==> src/rtl/dcache_pkg.sv <==
// +-----------------------------------------------------------------------+
// | dcache_pkg: shared types and geometry helpers for the data cache      |
// | Rev 1.0                                                               |
// +-----------------------------------------------------------------------+
`default_nettype none

package dcache_pkg;

    localparam int WORD_ADDR_W = 30;

    typedef enum logic [2:0] {
        IDLE        = 3'd0,
        REFILL_REQ  = 3'd1,
        REFILL_DATA = 3'd2,
        RESPOND     = 3'd3,
        WRITE_REQ   = 3'd4
    } state_t;

    // Fields are sized for the widest geometry; callers keep the low bits they need.
    typedef struct packed {
        logic [WORD_ADDR_W-1:0] tag;
        logic [WORD_ADDR_W-1:0] index;
        logic [WORD_ADDR_W-1:0] offset;
    } addr_split_t;

    function automatic int offset_width(input int words_per_line);
        return $clog2(words_per_line);
    endfunction

    function automatic int index_width(input int lines);
        return $clog2(lines);
    endfunction

    function automatic int tag_width(input int lines, input int words_per_line);
        return WORD_ADDR_W - offset_width(words_per_line) - index_width(lines);
    endfunction

    function automatic addr_split_t split_addr(input logic [WORD_ADDR_W-1:0] word_addr,
                                               input int offset_w, input int index_w);
        addr_split_t s;
        s.offset = word_addr & ((30'd1 << offset_w) - 30'd1);
        s.index  = (word_addr >> offset_w) & ((30'd1 << index_w) - 30'd1);
        s.tag    = word_addr >> (offset_w + index_w);
        return s;
    endfunction

endpackage

`default_nettype wire

==> src/rtl/dcache_data_ram.sv <==
// +-----------------------------------------------------------------------+
// | dcache_data_ram: word array, byte-enabled sync write, comb read       |
// | Rev 1.0                                                               |
// +-----------------------------------------------------------------------+
`default_nettype none

module dcache_data_ram #(
    parameter int DEPTH = 64,
    parameter int AW    = 6
) (
    input  logic          clk,
    input  logic          we,
    input  logic [AW-1:0] waddr,
    input  logic [31:0]   wdata,
    input  logic [3:0]    wbe,
    input  logic [AW-1:0] raddr,
    output logic [31:0]   rdata
);

    logic [31:0] mem [DEPTH];

    always_ff @(posedge clk) begin
        if (we) begin
            for (int b = 0; b < 4; b++) begin
                if (wbe[b]) begin
                    mem[waddr][8*b +: 8] <= wdata[8*b +: 8];
                end
            end
        end
    end

    assign rdata = mem[raddr];

endmodule

`default_nettype wire

==> src/rtl/dcache_controller.sv <==
// +-----------------------------------------------------------------------+
// | dcache_controller: direct-mapped write-through no-allocate D-cache    |
// | Rev 1.0                                                               |
// +-----------------------------------------------------------------------+
`default_nettype none

module dcache_controller
    import dcache_pkg::*;
#(
    parameter int LINES          = 16,
    parameter int WORDS_PER_LINE = 4
) (
    input  logic        i_Clock,
    input  logic        i_Reset,
    input  logic        i_Req,
    input  logic        i_Write,
    input  logic [31:0] i_Addr,
    input  logic [31:0] i_WriteData,
    input  logic [3:0]  i_ByteEnable,
    output logic        o_Stall,
    output logic        o_ReadValid,
    output logic [31:0] o_ReadData,
    output logic        o_MemReq,
    output logic        o_MemWrite,
    output logic [31:0] o_MemAddr,
    output logic [31:0] o_MemWriteData,
    output logic [3:0]  o_MemByteEnable,
    input  logic        i_MemReady,
    input  logic        i_MemReadValid,
    input  logic [31:0] i_MemReadData
);

    localparam int OFFSET_W = offset_width(WORDS_PER_LINE);
    localparam int INDEX_W  = index_width(LINES);
    localparam int TAG_W    = tag_width(LINES, WORDS_PER_LINE);
    localparam int RAM_AW   = OFFSET_W + INDEX_W;

    state_t state, state_next;

    logic [LINES-1:0]    valid;
    logic [TAG_W-1:0]    tag_mem [LINES];
    logic [TAG_W-1:0]    lat_tag;
    logic [INDEX_W-1:0]  lat_index;
    logic [OFFSET_W-1:0] lat_offset;
    logic [31:0]         lat_wdata;
    logic [3:0]          lat_be;
    logic [OFFSET_W-1:0] beat_cnt;
    logic                read_valid;
    logic [31:0]         read_data;

    addr_split_t         req_split;
    logic [TAG_W-1:0]    req_tag;
    logic [INDEX_W-1:0]  req_index;
    logic [OFFSET_W-1:0] req_offset;
    logic                hit;
    logic                unused_bits;

    logic                load_hit, load_miss, store_start, load_done;
    logic                refill_accept, refill_beat, last_beat;

    logic                ram_we;
    logic [RAM_AW-1:0]   ram_waddr, ram_raddr;
    logic [31:0]         ram_wdata, ram_rdata;
    logic [3:0]          ram_wbe;

    assign req_split  = split_addr(i_Addr[31:2], OFFSET_W, INDEX_W);
    assign req_tag    = req_split.tag[TAG_W-1:0];
    assign req_index  = req_split.index[INDEX_W-1:0];
    assign req_offset = req_split.offset[OFFSET_W-1:0];
    assign unused_bits = ^{i_Addr[1:0], req_split.tag[WORD_ADDR_W-1:TAG_W],
                           req_split.index[WORD_ADDR_W-1:INDEX_W],
                           req_split.offset[WORD_ADDR_W-1:OFFSET_W]};

    assign hit           = valid[req_index] && (tag_mem[req_index] == req_tag);
    assign load_hit      = (state == IDLE) && i_Req && !i_Write && hit;
    assign load_miss     = (state == IDLE) && i_Req && !i_Write && !hit;
    assign store_start   = (state == IDLE) && i_Req && i_Write;
    assign load_done     = load_hit || (state == RESPOND);
    assign refill_accept = (state == REFILL_REQ) && i_MemReady;
    assign refill_beat   = (state == REFILL_DATA) && i_MemReadValid;
    assign last_beat     = refill_beat && (beat_cnt == OFFSET_W'(WORDS_PER_LINE - 1));

    assign o_ReadValid = read_valid;
    assign o_ReadData  = read_data;

    always_comb begin
        state_next      = state;
        o_Stall         = 1'b0;
        o_MemReq        = 1'b0;
        o_MemWrite      = 1'b0;
        o_MemAddr       = '0;
        o_MemWriteData  = '0;
        o_MemByteEnable = '0;
        ram_we          = 1'b0;
        ram_waddr       = {req_index, req_offset};
        ram_wdata       = i_WriteData;
        ram_wbe         = i_ByteEnable;
        ram_raddr       = {req_index, req_offset};
        case (state)
            IDLE: begin
                if (i_Req) begin
                    if (i_Write) begin
                        o_Stall    = 1'b1;
                        state_next = WRITE_REQ;
                        // Merge happens only here, so waiting in WRITE_REQ cannot re-merge.
                        ram_we     = hit;
                    end else if (!hit) begin
                        o_Stall    = 1'b1;
                        state_next = REFILL_REQ;
                    end
                end
            end
            REFILL_REQ: begin
                o_Stall   = 1'b1;
                o_MemReq  = 1'b1;
                o_MemAddr = {lat_tag, lat_index, {OFFSET_W{1'b0}}, 2'b00};
                if (i_MemReady) begin
                    state_next = REFILL_DATA;
                end
            end
            REFILL_DATA: begin
                o_Stall   = 1'b1;
                ram_we    = i_MemReadValid;
                ram_waddr = {lat_index, beat_cnt};
                ram_wdata = i_MemReadData;
                ram_wbe   = 4'hF;
                if (last_beat) begin
                    state_next = RESPOND;
                end
            end
            RESPOND: begin
                ram_raddr  = {lat_index, lat_offset};
                state_next = IDLE;
            end
            WRITE_REQ: begin
                o_MemReq        = 1'b1;
                o_MemWrite      = 1'b1;
                o_MemAddr       = {lat_tag, lat_index, lat_offset, 2'b00};
                o_MemWriteData  = lat_wdata;
                o_MemByteEnable = lat_be;
                o_Stall         = !i_MemReady;
                if (i_MemReady) begin
                    state_next = IDLE;
                end
            end
            default: state_next = IDLE;
        endcase
    end

    always_ff @(posedge i_Clock or negedge i_Reset) begin
        if (!i_Reset) begin
            state      <= IDLE;
            valid      <= '0;
            beat_cnt   <= '0;
            lat_tag    <= '0;
            lat_index  <= '0;
            lat_offset <= '0;
            lat_wdata  <= '0;
            lat_be     <= '0;
            read_valid <= 1'b0;
            read_data  <= '0;
        end else begin
            state      <= state_next;
            read_valid <= load_done;
            if (load_done) begin
                read_data <= ram_rdata;
            end
            if (load_miss || store_start) begin
                lat_tag    <= req_tag;
                lat_index  <= req_index;
                lat_offset <= req_offset;
            end
            if (store_start) begin
                lat_wdata <= i_WriteData;
                lat_be    <= i_ByteEnable;
            end
            // Invalidate up front so an aborted refill never leaves a valid partial line.
            if (load_miss) begin
                valid[req_index] <= 1'b0;
            end
            if (last_beat) begin
                valid[lat_index] <= 1'b1;
            end
            if (refill_accept) begin
                beat_cnt <= '0;
            end else if (refill_beat) begin
                beat_cnt <= beat_cnt + OFFSET_W'(1);
            end
        end
    end

    always_ff @(posedge i_Clock) begin
        if (last_beat) begin
            tag_mem[lat_index] <= lat_tag;
        end
    end

    dcache_data_ram #(
        .DEPTH (LINES * WORDS_PER_LINE),
        .AW    (RAM_AW)
    ) u_data_ram (
        .clk   (i_Clock),
        .we    (ram_we),
        .waddr (ram_waddr),
        .wdata (ram_wdata),
        .wbe   (ram_wbe),
        .raddr (ram_raddr),
        .rdata (ram_rdata)
    );

endmodule

`default_nettype wire

==> config.mk <==
export PLATFORM = asap7
export DESIGN_NAME = dcache_controller
export DESIGN_NICKNAME = d
export VERILOG_FILES = /design/src/rtl/dcache_pkg.sv /design/src/rtl/dcache_data_ram.sv /design/src/rtl/dcache_controller.sv
export SDC_FILE = /design/constraint.sdc
export NUM_CORES = 2
export LEC_CHECK = 0
export BUFFER_PORTS_ARGS = -buffer_cell BUFx4_ASAP7_75t_R
export CORE_MARGIN = 1
export CORE_UTILIZATION = 30
export CORNER = BC
export CTS_BUF_LIST = BUFx4_ASAP7_75t_R BUFx8_ASAP7_75t_R BUFx16f_ASAP7_75t_R
export DETAILED_ROUTE_END_ITERATION = 10
export SLEW_MARGIN = 20
export SYNTH_ARGS = -nofsm -noshare
export SYNTH_HDL_FRONTEND = slang
export SYNTH_SLANG_ARGS = --single-unit
export TNS_END_PERCENT = 10
==> constraint.sdc <==
# times in ps, capacitances in fF
create_clock -name i_Clock -period 1100 [get_ports i_Clock]
set_input_delay 110 -clock i_Clock [delete_from_list [all_inputs] [get_ports i_Clock]]
set_output_delay 110 -clock i_Clock [all_outputs]
set_load 10 [all_outputs]
==> results.json <==
{
  "hold_buffers": 5,
  "critPathMaxFanout": 74,
  "cts.sinks": 2552,
  "ant_nets": 0,
  "initial_core_util": 0.301,
  "outcome": "finished with violations",
  "vias": 119000,
  "drv_slew": 0,
  "layout_common_cells": "DFFHQNx1 (2432), AOI22x1 (2066), AND3x1 (1313), AND2x2 (857), AO21x1 (574)",
  "grt_max_degree": 126,
  "register_area_sq_um": 755,
  "synthFlopType": "DFFHQNx1",
  "cts_buffer_depth": 4,
  "critPathCaptureType": "register",
  "syn_area_sq_um": 1710,
  "cts_setup_buffers": 0,
  "clk_pin_slew_ps": 15,
  "path_buf_inv": 6,
  "drv_cap": 1,
  "min_path_type": "in -> reg",
  "die_w_um": 77.6,
  "rsz0062_at_grt": "no",
  "wl_per_cell_um": 4.22,
  "setup_violations": 0,
  "ys_seq_area_frac": 0.440,
  "cts_root_buf": "BUFx16f",
  "drive_gt1_frac": 0.251,
  "hold_viol_final": 0,
  "clock_skew_ps": 15.7,
  "dr_wl_m4_mm": 6.55,
  "final_nets": 10900,
  "critPathArrivalTime_ps": 814,
  "grt_usage": 0.0947,
  "layout_commonest_cell": "DFFHQNx1",
  "io_pins": 210,
  "first_global_vias": 98700,
  "ir_drop_uv": 2500,
  "slew_headroom": 0.0144,
  "syn_inst": 11300,
  "fmax_mhz": 1350,
  "cp-start-kind": "input port",
  "wl_m2_mm": 19.6,
  "cts-resized-gates": 0,
  "m3_wirelength_mm": 23.1,
  "yosysWarnings": 1,
  "cts_buffers": 141,
  "slowest_stage": "OA211x2",
  "coreArea_sq_um": 5690,
  "syn_avg_cell_area_sq_um": 0.151,
  "period_needed_ps": 740,
  "grt_overflow": 0,
  "cp_top_family": "buffers and inverters",
  "p_leak_uw": 1.17,
  "p_per_area_nw_per_um2": 6560,
  "h-tree-depth": 4,
  "hpwl_mm": 30.9,
  "drc_errors": 0,
  "synth-seq-cells": 2552,
  "drtPass1Iterations": 5,
  "final_util": 0.306,
  "crit_chain": "BUFx4 > INVx1 > BUFx3 > AND2x2 > AO221x1 > OA221x2 > OR2x2 > OA211x2 > AND5x2 > AO31x2 > BUFx3 > OA211x2 > BUFx6f > BUFx16f > AOI22x1",
  "wl_mm": 50.2,
  "cts_tree": "built",
  "crit_type": "in -> reg",
  "area_growth_pct": 1.63,
  "antenna_cells": 0,
  "gp_congestion": 0.585,
  "drt_iter0_markers": 2923,
  "num_rows": 279,
  "viasPerCell": 10.0,
  "grt_pass1_wl_mm": 69.5,
  "insertion_delay_ps": 102,
  "required_ps": 1174,
  "cpPeakStageDelay_ps": 79,
  "finalCritPeriodShare": 0.673,
  "die-area_sq_um": 6020,
  "port_buffers": 205,
  "worst_slew_pin_slew_ps": 315,
  "fill_cells": 24200,
  "async_reset_ff_frac": 0.0470,
  "tns_ps": 0,
  "multi_input_area_sq_um": 831,
  "die_y_um": 77.6,
  "synth.distinct_cells": 45,
  "violations": "max-capacitance violations"
}
cell families after synthesis:
kind of cell / Yosys count / share of synthesized area
buffers and inverters: 1504 / 0.0752
other: 2 / 0.0000510
flip-flops: 2552 / 0.440
XOR/XNOR: 1 / 0.0000936
AND/OR/NAND/NOR: 3257 / 0.176
AO/OA/AOI/OAI: 4028 / 0.309
report_power, final:
part | total [uW] | leakage [uW] | internal, uW | switching, uW
clock network | 2740 | 0.0576 | 1400 | 1340
logic | 3220 | 0.791 | 1360 | 1850
registers | 5470 | 0.320 | 4820 | 653
total | 11400 | 1.17 | 7580 | 3850
sequential cells by signal (all words and copies together) (netlist names):
register	cells
lat_wdata	32
state	3
o_ReadData	32
tag_mem	384
u_data_ram.mem	2048
o_ReadValid	1
lat_tag	24
lat_offset	2
valid	16
lat_index	4
lat_be	4
beat_cnt	2
final timing paths:
check / from / endpoint / slack [ps] / depth (start not counted)
max: i_Addr[5] / u_data_ram.mem[50][17]$_DFFE_PP_ / 360 / 15
min: i_WriteData[4] / lat_wdata[4]$_DFFE_PN0P_ / 27 / 2
max reg2reg: state[0]$_DFFE_PN0P_ / o_ReadData[30]$_DFFE_PN0P_ / 397 / 12
min reg2reg: u_data_ram.mem[48][23]$_DFFE_PP_ / u_data_ram.mem[48][23]$_DFFE_PP_ / 35 / 1
max in group asynchronous: i_Reset / o_ReadData[6]$_DFFE_PN0P_ / 908 / 3
min in group asynchronous: i_Reset / lat_wdata[5]$_DFFE_PN0P_ / 28 / 1
routing by layer:
| metal | global-route usage | vias up | share of wire |
|---|---|---|---|
| M6 | 0 | 0 | 0.000080 |
| M1 | - | 40800 | - |
| M5 | 0.0114 | 10 | 0.018 |
| M2 | 0.235 | 69200 | 0.39 |
| M3 | 0.182 | 8354 | 0.46 |
| M7 | 0 | - | 0 |
| M4 | 0.0349 | 567 | 0.13 |
cell usage after synthesis, types with 2 or more instances:
cell	number	area, sq um
NOR2x1	161	14.1
OAI22x1	8	1.17
OR2x2	12	1.05
INVx1	226	9.89
AO21x1	574	50.2
AO32x1	7	0.816
AO221x1	68	9.91
OAI21x1	53	6.18
OR3x1	107	9.36
AO211x2	4	0.933
DFFHQNx1	2432	709
NOR3x1	4	0.642
OA31x2	2	0.437
OA33x2	312	45.5
AO31x2	7	1.63
BUFx4f	54	6.30
BUFx5	3	0.350
OA21x2	122	12.5
NAND2x2	240	35.0
AND3x1	1348	118
AO33x2	44	6.42
AOI21x1	384	44.8
BUFx3	26	2.27
NAND3x1	4	0.642
OR4x1	51	5.21
AND2x2	857	75.0
OA211x2	276	32.2
BUFx6f	242	35.3
AO22x1	6	0.787
BUFx12f	28	7.35
NAND2x1	439	38.4
DFFASRHQNx1	120	45.5
AND4x1	14	1.43
AOI22x1	2066	301
OA22x2	85	12.4
OA222x2	9	1.57
BUFx2	922	67.2
INVx2	2	0.117
AND5x1	19	2.22
layout make-up:
class,count,area share
Multi-Input combinational cell,7286,0.477
Tie cell,122,0.00306
Timing Repair Buffer,473,0.0295
Clock buffer,190,0.0308
Clock inverter,61,0.00403
Inverter,228,0.00575
Tap cell,979,0.0164
Sequential cell,2552,0.433
per-stage QoR:
step	setup slack [ps]	cell area, sq um	std cells	power, uW	hold slack [ps]
after CTS	380	1740	11900	11400	0.0452
final	360	1740	11900	11400	27.2
after global placement	317	1670	11600	8750	34.4
after detailed placement	313	1670	11600	8760	34.6
after global routing	371	1740	11900	11700	15.9
after floorplan	558	1720	11500	8300	33.6
(Power assumes the default switching activity.)
